File: src/rtl/exprom_loader_pkg.sv
// Shared definitions for the expansion-ROM image loader: ROM geometry,
// option-ROM signature bytes, block size and FSM state encoding.
package exprom_loader_pkg;

  localparam int ROM_AW_DEF = 9;            // 512 words = 2048 bytes
  localparam logic [7:0] SIG0 = 8'h55;      // option-ROM signature, byte 0
  localparam logic [7:0] SIG1 = 8'hAA;      // option-ROM signature, byte 1
  localparam int BLK_BYTES = 512;           // image length unit
  localparam int BLK_SHIFT = 9;             // log2(BLK_BYTES)

  typedef enum logic [1:0] {
    S_IDLE,
    S_HDR,
    S_BODY,
    S_FIN
  } state_t;

endpackage

File: src/rtl/exprom_pack.sv
// Byte-to-word packer and ROM write-port generator. Bytes fill lanes 0..3
// of a 32-bit word; once a word is complete it is written on the following
// cycle and the word address then advances (wrapping at 2^ROM_AW).
module exprom_pack
  import exprom_loader_pkg::*;
#(
  parameter int ROM_AW = ROM_AW_DEF
) (
  input  logic              clk,
  input  logic              rst_n,
  input  logic              i_clr,
  input  logic [7:0]        i_byte,
  input  logic              i_valid,
  input  logic              i_last,
  output logic [31:0]       o_dinp,
  output logic              o_wren,
  output logic [ROM_AW-1:0] o_address
);

  logic [1:0]        r_lane;
  logic [31:0]       r_dinp;
  logic              r_wren;
  logic [ROM_AW-1:0] r_addr;

  // Lane fill, one-cycle write strobe, post-write address increment
  always_ff @(posedge clk) begin
    if (!rst_n) begin
      r_lane <= 2'd0;
      r_dinp <= 32'd0;
      r_wren <= 1'b0;
      r_addr <= '0;
    end else begin
      r_wren <= 1'b0;
      if (r_wren) r_addr <= r_addr + 1'b1;
      if (i_clr) begin
        r_lane <= 2'd0;
        r_dinp <= 32'd0;
        r_addr <= '0;
      end else if (i_valid) begin
        // The lane being overwritten here belongs to the next word, so a
        // strobe issued this cycle still sees the completed word.
        r_dinp[{r_lane, 3'b000} +: 8] <= i_byte;
        r_lane <= i_last ? 2'd0 : r_lane + 1'b1;
        if ((r_lane == 2'd3) || i_last) r_wren <= 1'b1;
      end
    end
  end

  assign o_dinp    = r_dinp;
  assign o_wren    = r_wren;
  assign o_address = r_addr;

endmodule

File: src/rtl/exprom_loader.sv
// Expansion-ROM image loader: accepts an option-ROM image as a byte stream,
// checks signature / length / checksum, and writes packed words to the ROM.
// Optional build macro EXPROM_CSUM_FIX_EN: the last image byte is replaced
// on the fly so that the 8-bit image sum becomes zero.
module exprom_loader
  import exprom_loader_pkg::*;
#(
  parameter int ROM_AW = ROM_AW_DEF
) (
  input  logic              clk,
  input  logic              rst_n,
  input  logic              start,
  input  logic [7:0]        s_data,
  input  logic              s_valid,
  output logic              s_ready,
  output logic [31:0]       rom_dinp,
  output logic              rom_wren,
  output logic [ROM_AW-1:0] rom_address,
  output logic              rom_enable,
  output logic              busy,
  output logic              done,
  output logic              sig_err,
  output logic              len_err,
  output logic              csum_err,
  output logic              img_ok
);

  localparam int MAX_BLK = 2 ** (ROM_AW - 7);
  localparam int CW      = ROM_AW + 3;      // byte counter reaches 4*2^ROM_AW

  state_t        r_state, w_state_nxt;
  logic [CW-1:0] r_cnt, r_len;
  logic [7:0]    r_sum;
  logic          r_sig_err, r_len_err, r_csum_err, r_img_ok;

  logic          w_rdy, w_acc, w_clr, w_last, w_len_bad;
  logic [7:0]    w_byte, w_sum_nxt;

  assign w_rdy     = (r_state == S_HDR) || (r_state == S_BODY);
  assign w_acc     = s_valid & w_rdy;
  assign w_clr     = (r_state == S_IDLE) & start;
  assign w_last    = (r_state == S_BODY) && (r_cnt == r_len - 1'b1);
  assign w_len_bad = (s_data == 8'd0) || ({24'd0, s_data} > 32'(MAX_BLK));

`ifdef EXPROM_CSUM_FIX_EN
  assign w_byte = w_last ? (8'h00 - r_sum) : s_data;
`else
  assign w_byte = s_data;
`endif
  assign w_sum_nxt = r_sum + w_byte;

  // State register
  always_ff @(posedge clk) begin
    if (!rst_n) r_state <= S_IDLE;
    else        r_state <= w_state_nxt;
  end

  // Next state: signature is judged once both bytes are in, length at byte 2
  always_comb begin
    w_state_nxt = r_state;
    case (r_state)
      S_IDLE: if (start) w_state_nxt = S_HDR;
      S_HDR: begin
        if (w_acc) begin
          if ((r_cnt == CW'(1)) && (r_sig_err || (s_data != SIG1)))
            w_state_nxt = S_FIN;
          else if (r_cnt == CW'(2))
            w_state_nxt = w_len_bad ? S_FIN : S_BODY;
        end
      end
      S_BODY: if (w_acc && w_last) w_state_nxt = S_FIN;
      S_FIN:  w_state_nxt = S_IDLE;
      default: w_state_nxt = S_IDLE;
    endcase
  end

  // Byte counter, running checksum, image length and status flags
  always_ff @(posedge clk) begin
    if (!rst_n) begin
      r_cnt      <= '0;
      r_len      <= '0;
      r_sum      <= 8'd0;
      r_sig_err  <= 1'b0;
      r_len_err  <= 1'b0;
      r_csum_err <= 1'b0;
      r_img_ok   <= 1'b0;
    end else if (w_clr) begin
      r_cnt      <= '0;
      r_len      <= '0;
      r_sum      <= 8'd0;
      r_sig_err  <= 1'b0;
      r_len_err  <= 1'b0;
      r_csum_err <= 1'b0;
      r_img_ok   <= 1'b0;
    end else if (w_acc) begin
      r_cnt <= r_cnt + 1'b1;
      r_sum <= w_sum_nxt;
      if (r_state == S_HDR) begin
        if ((r_cnt == CW'(0)) && (s_data != SIG0)) r_sig_err <= 1'b1;
        if ((r_cnt == CW'(1)) && (s_data != SIG1)) r_sig_err <= 1'b1;
        if (r_cnt == CW'(2)) begin
          if (w_len_bad) r_len_err <= 1'b1;
          else           r_len     <= CW'(s_data) << BLK_SHIFT;
        end
      end
      // Flags settle on entry to FIN so they are valid alongside done
      if (w_last) begin
        r_csum_err <= (w_sum_nxt != 8'd0);
        r_img_ok   <= (w_sum_nxt == 8'd0);
      end
    end
  end

  exprom_pack #(.ROM_AW(ROM_AW)) u_pack (
    .clk       (clk),
    .rst_n     (rst_n),
    .i_clr     (w_clr),
    .i_byte    (w_byte),
    .i_valid   (w_acc),
    .i_last    (w_acc & w_last),
    .o_dinp    (rom_dinp),
    .o_wren    (rom_wren),
    .o_address (rom_address)
  );

  assign rom_enable = rom_wren;
  assign s_ready    = w_rdy;
  assign busy       = w_rdy;
  assign done       = (r_state == S_FIN);
  assign sig_err    = r_sig_err;
  assign len_err    = r_len_err;
  assign csum_err   = r_csum_err;
  assign img_ok     = r_img_ok;

endmodule
File: config.mk
export PLATFORM = ihp-sg13g2
export DESIGN_NAME = exprom_loader
export DESIGN_NICKNAME = d
export VERILOG_FILES = /design/src/rtl/exprom_loader_pkg.sv /design/src/rtl/exprom_pack.sv /design/src/rtl/exprom_loader.sv
export SDC_FILE = /design/constraint.sdc
export NUM_CORES = 1
export LEC_CHECK = 0
export BUFFER_PORTS_ARGS = -buffer_cell sg13g2_buf_2
export CAP_MARGIN = 30
export CORE_MARGIN = 35
export CORE_UTILIZATION = 58
export CTS_CLUSTER_SIZE = 8
export DETAILED_ROUTE_END_ITERATION = 10
export PLACE_DENSITY = 0.83
export SYNTH_ARGS = -nofsm -noshare
export SYNTH_HDL_FRONTEND = slang
export SYNTH_SLANG_ARGS = --single-unit
File: constraint.sdc
create_clock -name clk -period 2 [get_ports clk]
set_clock_uncertainty 0.05 [all_clocks]
set_input_delay 0.3 -clock clk [delete_from_list [all_inputs] [get_ports clk]]
set_output_delay 0.3 -clock clk [all_outputs]
set_load 0.03 [all_outputs]
# == Yosys cells after proc, flatten, opt, wreduce, memory -nomap -nowiden ==
# Cells that the tools add are included.
# W data, S select, Z words.
# word_totals
ff_bits,73
inputBits,12
out_inout_bits,50
word_cells,74
# op_classes
addsub,6
n_lt_le_gt_ge,1
n_eq_ne,13
n_shift,2
muxes,12
n_bitwise,6
n_reduce_logical,22
# op_table
operator,n
$bwmux W32,1
$shift A8 B7 Y32 const A,1
$shiftx A8 B7 Y32,1
$logic_not A8 Y1,2
$add A12 B1 Y12 const B,1
$eq A12 B1 Y1 const B,1
$eq A12 B12 Y1,1
$eq A12 B2 Y1 const B,1
$logic_not A12 Y1,1
$mux W2,6
$reduce_and A4 Y1,3
$sub A12 B1 Y12 const B,1
$add A9 B1 Y9 const B,1
$add A8 B8 Y8,1
$gt A8 B3 Y1 const B,1
$ne A8 B7 Y1 const B,1
$ne A8 B8 Y1 const B,1
$pmux W2 S4,1
$reduce_bool A8 Y1,1
$neg A5 Y7,1
$eq A2 B2 Y1 const B,3
$logic_and A1 B1 Y1,5
$logic_or A1 B1 Y1,4
$mux W1,4
other kinds (13),18

# == Longest topological paths before layout ==
# Gate-level depths: netlist of the first run.
# logic_depth
depth_word,7
mapped_depth,10
ltp_nobuf,8

# == Modules after synthesis ==
# From an unflattened synthesis of the first run, not the netlist that was laid out.
# unflattened
hier_cells,441
hier_area_um2,7184.9
# modules_own_cells
mod,instances,cells_each,area_per_inst_um2,seq_area_each_um2
exprom_pack,1,199,3688.7,2155.5
exprom_loader,1,242,3496.2,1420.7

# == Worst setup path after synthesis of the first run ==
# OpenSTA, ideal clock, no wires.
# synth_timing
kind,register to register
startpoint,reg r_state[0]
endpoint,reg r_len[10]
setup_time_ns,0.121
arrival_ns,1.429
required_ns,1.829
path_slack_ns,0.400
path_stages_with_launch,9
n_path_buf,1
synth_period_minus_slack_ns,1.600
path_cell_list,dfrbpq_1 buf_16 xor2_1 nand2_2 nor4_2 nor2b_2 nor2b_2 nand2b_1 a21oi_2
# synth_via
elab_chain_cells,4
word_cells_on_any_way,8
classes_between,eq/ne (2); bitwise (2); reduce/logical (4)
# synth_rtl
item,line_no,rtl
from (decl),exprom_loader.sv:31,"state_t r_state, w_state_nxt;"
from (signal assigned),exprom_loader.sv:55,else r_state <= w_state_nxt;
$eq A2 B1 Y1 or $eq A2 B2 Y1 (tied branches),exprom_loader.sv:39,assign w_rdy = (r_state == S_HDR) || (r_state == S_BODY);
$logic_or A1 B1 Y1 *,exprom_loader.sv:39,
via busy,exprom_loader.sv:20,"output logic busy,"
$and A1 B1 Y1 *,exprom_loader.sv:40,assign w_acc = s_valid & w_rdy;
$reduce_and A4 Y1 (no source line) *,--,
to (signal assigned),exprom_loader.sv:103,else r_len <= CW'(s_data) << BLK_SHIFT;
to (decl),exprom_loader.sv:32,"logic [CW-1:0] r_cnt, r_len;"
# The timed path passes the listed nets; every way through them passes the cells marked *.
# A chain may end at the register's enable or synchronous reset.

# == Worst setup path after layout of the first run ==
# layout_timing
startpoint,reg r_cnt[10]
endpoint,"reg r_img_ok, in the netlist img_ok"
# layout_via
elab_chain_cells,3
# layout_rtl
item,line_no,rtl
from (decl),exprom_loader.sv:32,
from (signal assigned),exprom_loader.sv:96,r_cnt <= r_cnt + 1'b1;
$eq A12 B12 Y1,exprom_loader.sv:42,assign w_last = (r_state == S_BODY) && (r_cnt == r_len - 1'b1);
$logic_and A1 B1 Y1,exprom_loader.sv:42,
$reduce_and A2 Y1 (no source line),--,
to (signal assigned),exprom_loader.sv:109,r_img_ok <= (w_sum_nxt == 8'd0);
to (decl),exprom_loader.sv:34,"logic r_sig_err, r_len_err, r_csum_err, r_img_ok;"
# No other way between the ends.

==> results of run 1 <==
worst min-delay path: cells and delay by family:
kind                   cells  cell delay [ns]
buffers and inverters      1             0.07
and+or+nand+nor            2             0.07
flip-flops by register name, indices dropped and copies added (netlist names), 2 cells and up:
register / count
u_pack.o_dinp: 32
r_cnt: 12
u_pack.o_address: 9
r_sum: 8
r_len: 3
r_state: 2
u_pack.r_lane: 2
cell usage after synthesis (all sizes together), types with 4 or more instances:
master	count
xor2	18
nand3	13
dfrbpq	73
nor2b	10
nand4	8
nand2b	9
nor4	6
inv	13
and2	8
xnor2	23
and3	4
a21oi	50
or3	4
o21ai	11
nor3	5
or2	5
nor2	55
nand2	93
buf	34
through the flow:
step | hold WS, ns | power [mW] | cells | util (%) | area (um^2)
floorplan | 0.245 | 2.27 | 528 | - | 7720
global placement | 0.236 | 2.32 | 582 | 69.0 | 8090
detailed placement | 0.239 | 2.32 | 582 | 69.0 | 8090
CTS | 0.0798 | 3.32 | 606 | 72.6 | 8520
global route | 0.0763 | 3.41 | 606 | 72.6 | 8520
finish | 0.0911 | 3.30 | 606 | 72.6 | 8520
kinds of logic after synthesis:
family                    count (synthesis)
other                                     1
AOI/OAI and AO/OA                        68
and+or+nand+nor                         223
buffers and inverters                    47
DFF                                      73
muxes                                     3
xor gates and xnor gates                 41
where the power goes:
group          internal (mW)  switching [mW]
combinational         0.0878           0.179
sequential              2.02          0.0222
clock                  0.612           0.383
worst max-delay path by stage:
stage                end        from  slack [ns]
3_5_place_dp      img_ok   s_data[3]        0.15
6_report          img_ok   r_cnt[10]        0.36
2_1_floorplan  r_len[10]  r_state[0]        0.40
3_3_place_gp    csum_err   s_data[3]        0.32
4_1_cts           img_ok   r_cnt[10]        0.36
5_1_grt           img_ok   r_cnt[10]        0.18
cell type report:
class                   count  area, um^2
clock inverters             7        38.1
clock buffers              17         392
repair buffers             88         753
fillers                   536        3210
tie cells                  73         530
multi-input cells         335        3160
inverters                  13        70.8
flip-flops and latches     73        3580
metal layers:
metal	GRT usage (%)	vias up	wire length [um]
Metal5	0	-	0
Metal4	0	0	444
Metal1	-	1771	-
Metal3	9.37	87	6190
Metal2	14.3	1435	7660
==> run summary, run 1 <==
The overall via count from detail_route came out at ~3300. The leading register cell type out of synthesis is dfrbpq_1. In this run the remaining antenna-violating nets after routing total 0. The transition time of the tightest slew-check pin came out at 0.317 ns. Of all nets on the critical path, the largest fanout is 5. The number of levels in the clock H-tree is 4.

The initial standard-cell utilization of the core came out at roughly three fifths. The number of detailed-routing iterations run before antenna repair is 4. The required time at the endpoint of the critical path is 2.14 ns. The post-synthesis instance total came out at 456. The post-synthesis share of cell area spent on xor and xnor gates is 8.27%. The critical path runs through a total of 8 cells.

The number of primary I/O pins is 62. The maximum vdd drop came out at 4.84 mV. For hold timing, the worst endpoint is r_state[1]. The path category of the worst min-delay check is in -> reg. The area growth from synthesis to layout is 18.5%. The routed length per placed instance is 23.6 um.

STA classifies the critical path startpoint as a register. The proportion of synthesized area in mux cells is less than 1%. In this run the core area contains 28 standard-cell rows. The total count of max-transition violations in the final report is 0.

The worst-case setup slack after placement came out at 0.148 ns. The via count of the first global-routing pass is 3341. The arrival time at the worst endpoint came out at 1.78 ns.

The clock net sink count is 73. After clock tree synthesis, the setup repair step added 0 buffers. Entering global routing, the biggest net connects 17 pins. The last weighted congestion value of the routability-driven placer came out at 0.516. By area, the combinational part of the netlist is dominated by simple AND/OR/NAND/NOR gates.

The detailed-placement wirelength estimate came out at 11500 um. The sum of buffers and inverters on the critical path is 0. The register area share after synthesis came out at between 40% and 50%.

The library cell used most frequently in the layout, excluding fill and tap cells, is nand2_1. The largest total area in the synthesized netlist belongs to dfrbpq_1. The fraction of final layout cells sized beyond drive strength 1 came out at between 10% and 20%. The initial antenna violation count is 0. TritonCTS built the clock tree. The overall fraction of global-route tracks in use came out at 5.79%. The final worst slack came out at 0.356 ns.

The most numerous cell type found on the critical path is nand4_1. The time the worst path needs with I/O delays and setup is 1.64 ns. The tapcell count came out at 0. The startpoint identified for the worst register-to-register timing path is r_cnt[10].

The startpoint identified for the worst hold timing path is rst_n. The final reports fail on fanout limit. The antenna cell count is 0. Along the worst hold path, the cell count comes to 3. The post-CTS resize count came out at 0. The final net count is roughly 610. In this run the cell area of the synthesized design comes to 7200 um^2. On the critical path the largest part of the delay comes from simple AND/OR/NAND/NOR gates. The tree is rooted in a buf_4. After detailed routing, the total wire length is 14300 um. The flow ran to the end, but the final reports show violations. For this block, the initial DRC count from the detailed router was 243. The number of clock buffers added by TritonCTS is 17. Setup repair after global routing left no endpoint under its margin. The count of final setup violators came out at 0.

The detail-routed via count per cell came out at approximately 5.4. Ranked by total cell area, the synthesized netlist is headed by dfrbpq_1 50%, nand2_1 9.2%, a21oi_1 5.9%. After detailed routing, the number of remaining DRC violations is 0.

The library cell contributing the largest single delay on the critical path is nand4_1. The fraction of synthesized cell area taken by the top area cell type is 49.7%. The capturing element type of the critical path is a register. In this run the standard cell core region covers ~12000 um^2. The static leakage is 247 nW. Walking the worst path, the cells encountered are nor2b_1 > mux2_1 > nand3b_1 > o21ai_1 > nand4_1 > nor4_1 > nand4_1 > a21oi_1. The x dimension of the die came out at around 180 um. The register-to-register path setup slack came out at 0.36 ns. The flip-flop and latch count after synthesis came out at 73. The library cells used most frequently in the layout, excluding fill and tap cells, are 91 x nand2_1, 73 x dfrbpq_1, 73 x tiehi, 63 x buf_2, 55 x nor2_1. Max-cap violations in this run came to 0. For this run, the slowest stage of the critical path takes around 0.24 ns. The clock insertion delay at the later pin of the skew report came out at roughly 0.32 ns.

For this design, the CTS-stage hold fixing added 0 buffers. Dividing the synthesized area by the synthesized cell count gives 15.8 um^2. The fmax came out at 608 MHz. The worst relative slew slack came out at 87.4%. The global-route wire length before repair is roughly 22000 um. The die outline area is 32900 um^2. The terminus of the critical flop-to-flop path is img_ok. The number of failing hold endpoints at the final stage came to 0. The max-fanout violation count came out at 1.

The part of the cycle the worst path needs came out at 82.2%. The clock tree buffer depth came out at 2. In the final timing run, aggregate negative setup slack is 0 ns. The number of distinct library cells after synthesis is 35. Of the total synthesized cell area, the portion taken by AND, OR, NAND and NOR gates is 25.8%. The number of port buffers came out at 61. The height of the die is 181 um. After global routing the overflow that remains totals 0. The clock-pin slew reported for the worst setup and hold paths after clock tree synthesis is 0.03 ns. The power density of the placed cells is slightly below 400 nW/um^2. Measured in cells, the most critical reg-to-reg path has a length of 8.

Summing the areas of all compound-gate instances in the mapped netlist gives 9.15% of the synthesized area. The worst setup path is of the reg -> reg kind. The count of yosys warnings during synthesis came out at 1.
Note: power is estimated with default switching activity, not from simulation.
==> inputs of run 2 (changes only) <==
--- a/config.mk
+++ b/config.mk
@@ -8,10 +8,10 @@
 export BUFFER_PORTS_ARGS = -buffer_cell sg13g2_buf_2
 export CAP_MARGIN = 30
 export CORE_MARGIN = 35
-export CORE_UTILIZATION = 58
+export CORE_UTILIZATION = 52
 export CTS_CLUSTER_SIZE = 8
 export DETAILED_ROUTE_END_ITERATION = 10
-export PLACE_DENSITY = 0.83
+export PLACE_DENSITY = 0.78
 export SYNTH_ARGS = -nofsm -noshare
 export SYNTH_HDL_FRONTEND = slang
 export SYNTH_SLANG_ARGS = --single-unit
==> constraint.sdc (replaced) <==
create_clock -name clk -period 1.35 [get_ports clk]
set_clock_uncertainty 0.05 [all_clocks]
set_input_delay 0.2025 -clock clk [delete_from_list [all_inputs] [get_ports clk]]
set_output_delay 0.2025 -clock clk [all_outputs]
set_load 0.03 [all_outputs]
==> run 2 against run 1 <==
Net effect:
- the flow finishes with violations (fanout limit, setup timing)
- via count increased by 8.2%
- first-iteration DRC count decreased by 6.2%
- sequential share of layout area decreased by 3.2 points
- final area increased by 8.9%
- worst hold slack improved by 0.026 ns
- fmax increased by 13%
- combinational power increased by 73%
- setup slack got worse by 0.46 ns
- die area increased by 7.0%
- wire length increased by 5.1%
- highest routed layer unchanged
==> run summary, run 2 (same netlist as run 1, synthesis figures left out) <==
The violation count after the first detailed-route iteration is 228 (-6.2%). The static leakage came out at 300 nW (+22%). The part of the cycle the worst path needs is 107% (+25 points). The total count of max-transition violations in the final report came out at 0 (unchanged).

The number of flip-flops under the largest register name came out at 32 (unchanged). The max-cap violation count came out at 0 (unchanged). The worst relative slew slack was 90.7% (+3.3 points). The library cell used most frequently in the layout, excluding fill and tap cells, is buf_1. The power after layout came to 5.06 mW (+53%). The fmax is 690 MHz (+13%).

The terminus of the critical flop-to-flop path is img_ok. The final antenna-violating net count is 0 (unchanged). The largest net degree at the start of global routing came out at 17 (unchanged).

The final reports fail on fanout limit, setup timing. The final wirelength is 15000 um (+5.1%). The area of the core came out at 13300 um^2 (+13%).

The worst-path maximum fanout came out at 4 (-1). The finished layout cell area came to 9280 um^2 (+8.9%). The count of final setup violators came to 6 (+6).

In this run the critical register-to-register path is launched from r_sum[1]. The global-route wire length before repair came out at 23100 um (+5.3%). The worst hold path cell count is 4 (+1). The clock-pin slew reported for the worst setup and hold paths after clock tree synthesis came to 0.03 ns (about the same). The die outline area came out at 35200 um^2 (+7.0%). The path category of the worst min-delay check is in -> reg. The fraction of final layout cells sized beyond drive strength 1 is 20.5% (+5.8 points). The startpoint identified for the worst hold timing path is start. The detail-routed via count per cell came to 5.26 (-3.3%). The clock net sink count came out at 73 (unchanged). The last weighted congestion value of the routability-driven placer came out at 0.521 (+0.85%). The x dimension of the die came out at 188 um (+3.4%). The antenna cell count is 0 (unchanged).

The final worst slack came out at -0.0989 ns (-0.455 ns). The power density of the placed cells is 545 nW/um^2 (+41%). The number of failing hold endpoints at the final stage is 0 (unchanged). The final net count is 677 (+10%). The area growth from synthesis to layout came out at 29.0%.

The height of the die is 188 um (+3.4%). The CTS tree is built. The clock insertion delay at the later pin of the skew report is 0.34 ns (+0.02 ns). The time the worst path needs with I/O delays and setup came out at 1.45 ns (-0.195 ns). The via count of the first global-routing pass is 3555 (+6.4%). The worst hold path terminates at r_state[0]. The number of levels in the clock H-tree is 4 (unchanged). The maximum vdd drop came to 25.2 mV (+420%). The total congestion overflow after global routing is 0 (unchanged). The initial standard-cell utilization of the core was 54.2% (-7.1 points).

The filler cell count in the final layout is 646 (+21%). CTS placed an instance of buf_4 at the clock tree root. The run finished, with violations left. The number of primary I/O pins came out at 62 (unchanged).

The area of placed instances came out at 8570 um^2 (+5.9%). The routed length per placed instance came out at 22.2 um (-6.0%). The detailed-placement wirelength estimate is 11800 um (+3.2%). The clock tree buffer depth came out at 2 (unchanged). The overall fraction of global-route tracks in use is 5.67% (-0.11 points). The worst setup path is of the reg -> reg kind. Setup repair after global routing could not meet its margin everywhere. The max-fanout violation count came out at 1 (unchanged).

The number of cells on the worst reg-to-reg path is 8 (unchanged). The required time at the endpoint of the critical path is 1.52 ns (-0.62 ns). The top cell types in the final layout, fill and taps aside, are 87 x buf_1, 75 x nand2_1, 73 x tiehi, 68 x buf_2, 62 x dfrbpq_1. The post-route DRC violation count came out at 0 (unchanged). The tapcell count came out at 0 (unchanged).

The initial antenna violation count is 0 (unchanged). The transition time of the tightest slew-check pin came out at 0.234 ns (-0.0831 ns). The startpoint type of the worst setup path is a register. The number of port buffers is 61 (unchanged). The number of buffers inserted during clock tree synthesis was 17 (unchanged). The number of detailed-routing iterations run before antenna repair is 4 (unchanged).

The cell row count came out at 30 (+7.1%). The overall via count from detail_route is 3564 (+8.2%). The arrival time at the worst endpoint is 1.61 ns (-0.17 ns). The register-to-register path setup slack came out at -0.1 ns (-0.46 ns). The worst setup path is captured at a register.
[run 2: changes by cell type in the layout (fill, tap and decap cells not counted), sizes merged]
| cell | delta |
|---|---|
| buf | +71 |
| dlygate4sd3 | +1 |
[run 2: final cells by class]
class,count,area [um^2],area share (%)
clock buffers,25,450,4.85
clock inverters,7,38.1,0.410
inverters,13,70.8,0.762
multi-input cells,335,3310,35.6
flip-flops and latches,73,3600,38.7
tie cells,73,530,5.71
repair buffers,152,1290,13.9
[run 2: worst max path at each step]
| stage | end | slack, ns | start |
|---|---|---|---|
| 2_1_floorplan | r_len[11] | -0.20 | r_state[0] |
| 3_3_place_gp | csum_err | -0.09 | s_data[0] |
| 3_5_place_dp | csum_err | -0.16 | s_data[0] |
| 4_1_cts | csum_err | -0.07 | r_sum[1] |
| 5_1_grt | img_ok | -0.23 | r_sum[1] |
| 6_report | img_ok | -0.1 | r_sum[1] |
[run 2: power breakdown]
group          switching (mW)  internal [mW]  total [mW]
Sequential             0.0231           2.99        3.01
Combinational           0.294          0.167       0.461
Clock                   0.609          0.975        1.58
[run 2: critical path, stage by stage (launching register included)]
cell and delay (ns):
dfrbpq_2 0.19, a22oi_1 0.14, or3_1 0.15, nand3_1 0.08, a221oi_1 0.20, xnor2_1 0.17
xnor2_1 0.12, nand4_1 0.14, a21oi_1 0.09
[run 2: what timing repair did]
item / CTS / global route
setup endpoints to repair: 8 / 24
hold endpoints to repair: 3 / 0
gates cloned: 0 / 0
setup buffers: 4 / 6
hold buffers: 1 / 0
resized for setup: 7 / 25
pin swaps: 9 / 16
[run 2: layer usage]
metal | wire, um | vias up | GRT usage (%)
Metal1 | - | 1901 | -
Metal3 | 6080 | 98 | 8.52
Metal5 | 0 | - | 0
Metal2 | 8320 | 1565 | 14.8
Metal4 | 638 | 0 | 0
[run 2: per-stage QoR]
stage | std cells | util [%] | hold WS (ns) | setup WS (ns) | setup TNS (ns)
floorplan | 528 | - | 0.235 | -0.200 | -3.60
global placement | 637 | 64.6 | 0.222 | -0.0917 | -0.329
detailed placement | 637 | 64.6 | 0.230 | -0.158 | -0.699
CTS | 674 | 68.9 | 0.0986 | -0.0683 | -0.176
global route | 678 | 69.9 | 0.106 | -0.233 | -1.22
finish | 678 | 69.9 | 0.117 | -0.0989 | -0.383
==> inputs of run 3 (changes only) <==
--- a/config.mk
+++ b/config.mk
@@ -5,13 +5,15 @@
 export SDC_FILE = /design/constraint.sdc
 export NUM_CORES = 1
 export LEC_CHECK = 0
+export ABC_AREA = 1
 export BUFFER_PORTS_ARGS = -buffer_cell sg13g2_buf_2
 export CAP_MARGIN = 30
 export CORE_MARGIN = 35
-export CORE_UTILIZATION = 52
+export CORE_UTILIZATION = 50
 export CTS_CLUSTER_SIZE = 8
 export DETAILED_ROUTE_END_ITERATION = 10
-export PLACE_DENSITY = 0.78
+export MAX_ROUTING_LAYER = Metal4
+export PLACE_DENSITY = 0.76
 export SYNTH_ARGS = -nofsm -noshare
 export SYNTH_HDL_FRONTEND = slang
 export SYNTH_SLANG_ARGS = --single-unit
==> run 3 against run 2 <==
Net effect:
- the flow still finishes with violations (fanout limit, setup timing)
- fmax is 1.1% higher
- count of clock-buffer cells in the layout is 2 lower
- first-iteration DRC count is 0.88% higher
- clock power hardly changed
- sequential power is 7.3% higher
- flip-flop and latch count stayed put
- die area is 1.8% lower
- via count is 3.5% higher
- final area hardly changed
==> run summary, run 3 <==
The flow ran to the end, but the final reports show violations. The final reports fail on fanout limit, setup timing. The routed length per placed instance is 21.9 um (-1.4%).

The worst setup path is launched from a register. The number of flip-flops under the largest register name is 32 (unchanged). The number of instances in the placed design is 643 (+0.94%). The detail-routed via count per cell is 5.24 (-0.37%). The total area of sequential cells is 3590 um^2 (-0.15%).

The last weighted congestion value of the routability-driven placer came out at 0.649 (+25%). The number of primary I/O pins was 62 (unchanged). The wire length on Metal2 is 8400 um (+1.0%).

The final setup TNS was -0.514 ns (-0.131 ns). The number of levels in the clock H-tree came out at 4 (unchanged). The flip-flop and latch count after synthesis is 73 (unchanged).

The final wirelength is 15400 um (+2.3%). The top cell types in the final layout, fill and taps aside, are 97 x buf_1, 75 x inv_1, 74 x buf_2, 73 x tiehi, 65 x dfrbpq_1. The overall fraction of global-route tracks in use came to 7.96% (+2.3 points). The antenna cell count came out at 0 (unchanged).

Of all cell types, the one taking the most synthesized area is dfrbpq_1. The final antenna-violating net count is 0 (unchanged). The part of the cycle the worst path needs came out at 106% (-1.2 points). The worst-case setup slack after placement is -0.0704 ns (+0.0871 ns). The max-fanout violation count is 1 (unchanged). The fraction of synthesized cell area taken by the top area cell type was 53.2% (+3.5 points). The cell family contributing the most delay on the critical path is simple AND/OR/NAND/NOR gates. The area of placed instances came out at 8310 um^2 (-3.1%). The transition time of the tightest slew-check pin came to 0.220 ns (-0.0137 ns). The max-cap violation count is 0 (unchanged). The worst relative slew slack is 91.2% (+0.55 points).

Setup repair after global routing could not meet its margin everywhere. The library cell with the highest instance count after synthesis is inv_1. The required time at the endpoint of the critical path is 1.51 ns (about the same). The leading register cell type out of synthesis is dfrbpq_1. Counting instances in the post-synthesis netlist gives the leading cell types as 81 x inv_1, 73 x dfrbpq_1, 55 x a21oi_1.

The arrival time at the worst endpoint came out at 1.59 ns (-0.02 ns). The number of buffers inserted during clock tree synthesis was 17 (unchanged). The capturing element type of the critical path is a register. The initial standard-cell utilization of the core is 53.0% (-1.2 points). The amount of wire on Metal3 after detailed routing came out at 6200 um (+2.0%).

The detailed-placement wirelength estimate is 11700 um (-1.2%). The worst hold path cell count is 3 (-1). The worst-path maximum fanout came to 3 (-1).

The root buffer cell chosen for the clock tree is buf_4. The post-synthesis area per instance came out at 14.9 um^2 (-5.4%). The initial antenna violation count is 0 (unchanged).

The x dimension of the die came out at 186 um (-0.92%). The clock tree buffer depth came out at 2 (unchanged). The die outline area is 34600 um^2 (-1.8%). The filler cell count in the final layout came out at 605 (-6.3%). The fraction of final layout cells sized beyond drive strength 1 came to 25.0% (+4.5 points).

The number of failing hold endpoints at the final stage came out at 0 (unchanged). The global-route track usage on Metal2 was 15.2% (+0.34 points). The global routing usage on Metal4 came out at 0.0767% (+0.077 points).

The power after layout is 6.04 mW (+19%). The global-route wire length before repair is 22300 um (-3.5%). The number of distinct library cells after synthesis was 27 (-23%). The fmax is 698 MHz (+1.1%). The sum of buffers and inverters on the critical path is 4 (+4). The finished layout cell area is 9290 um^2 (about the same).

The final net count came to 705 (+4.1%). The violation count after the first detailed-route iteration came to 230 (+0.88%). The CTS tree is built. The final worst slack came out at -0.0828 ns (+0.0161 ns). The cell row count is 29 (-3.3%).

The summed instance area of the synthesized netlist is 6720 um^2 (-6.7%). The post-route DRC violation count came out at 0 (unchanged). The area of combinational cells with multiple inputs came out at 2680 um^2 (-19%). The number of detailed-routing iterations run before antenna repair is 5 (+1).

The tapcell count was 0 (unchanged). The library cell used most frequently in the layout, excluding fill and tap cells, is buf_1. The Metal3 layer usage reported by global route was 8.50% (-0.017 points). The power density of the placed cells is 650 nW/um^2 (+19%). Metal2 is the most crowded layer. The min-delay analysis places its worst path in the category in -> reg. The register area share after synthesis is 53.2% (+3.5 points).

The delay contributed by the slowest stage of the critical path is 0.22 ns (+0.02 ns). The post-route non-filler standard cell count came out at 704 (+3.8%). The overall via count from detail_route is 3687 (+3.5%). The worst hold slack came out at 0.0822 ns (-0.0348 ns).

The static leakage is 264 nW (-12%). The total count of max-transition violations in the final report came out at 0 (unchanged). The count of final setup violators was 12 (+6). The routed wire length on Metal4 came out at 781 um (+22%). The number of cells on the worst reg-to-reg path is 10 (+2). The library cell contributing the largest single delay on the critical path is nand4_1. The final cell utilization of the core is 73.3% (+3.4 points). The via count of the first global-routing pass came out at 3442 (-3.2%). The area of the core came out at 12700 um^2 (-4.5%). The total congestion overflow after global routing came out at 0 (unchanged). The most repeated library cell on the critical path is nand4_1. The time the worst path needs with I/O delays and setup came out at 1.43 ns (-0.0161 ns).

The largest net degree at the start of global routing came out at 17 (unchanged). The post-synthesis instance total is 450 (-1.3%). The maximum vdd drop is 20.7 mV (-18%). The clock-pin slew reported for the worst setup and hold paths after clock tree synthesis came to 0.03 ns (about the same). The number of port buffers came to 61 (unchanged). The critical path is of the reg -> reg type. The critical path goes through inv_4 > nor2_2 > buf_2 > buf_1 > nand4_1 > inv_1 > nand4_1 > a22oi_1 > nand3_1 > a21oi_2. The count of cell instances traversed by the critical path came out at 10 (+2). Ranked by total cell area, the synthesized netlist is headed by dfrbpq_1 53%, a21oi_1 7.4%, inv_1 6.6%. The clock net sink count is 73 (unchanged). The area growth from synthesis to layout is 38.3%. The height of the die is 186 um (-0.92%).

The count of yosys warnings during synthesis was 1 (unchanged). The clock insertion delay at the later pin of the skew report is 0.34 ns (about the same).
==> run 3: timing repair <==
item | CTS | global route
hold buffers | 1 | 0
resized for setup | 16 | 52
endpoints found under the setup margin | 12 | 53
pin swaps | 9 | 21
endpoints found under the hold margin | 1 | 0
setup buffers | 18 | 18
==> run 3: layout make-up <==
type / count / share of cell area (%)
tie cells: 73 / 5.70
repair buffers: 177 / 16.4
flip-flops and latches: 73 / 38.7
inverters: 83 / 5.23
multi-input cells: 268 / 28.9
clock inverters: 7 / 0.410
clock buffers: 23 / 4.69
==> run 3: kinds of logic (layout without fill, tap and decap cells) <==
kind of cell | count (synthesis) | count (layout) | share of synthesized area (%)
xor+xnor | 18 | 18 | 3.89
compound gates | 104 | 104 | 14.1
flops | 73 | 73 | 53.2
simple gates | 146 | 146 | 19.0
buf+inv | 108 | 290 | 9.64
other cells | 1 | 73 | 0.108
==> run 3: path summary, 6_finish.rpt <==
path | from | end | slack [ns]
worst max-delay path | r_state[1] | r_state[0] | -0.08
worst min-delay path | s_data[4] | u_pack.o_dinp[20] | 0.08
worst max register to register | r_state[1] | r_state[0] | -0.08
worst min register to register | u_pack.o_dinp[20] | u_pack.o_dinp[20] | 0.24
==> run 3: worst min-delay path, cell delays in order <==
cell and delay (ns):
buf_2 0.09, o21ai_1 0.11, a21oi_1 0.03
==> run 3: power by group <==
group	switching, mW	total (mW)	internal, mW
Sequential	0.0728	3.23	3.16
Clock	0.596	1.55	0.958
Combinational	0.765	1.25	0.487
==> run 3: metal layers <==
| metal | vias to the layer above | part of all wire, % |
|---|---|---|
| Metal3 | 145 | 40 |
| Metal5 | - | 0 |
| Metal1 | 1930 | - |
| Metal4 | 0 | 5.1 |
| Metal2 | 1612 | 55 |
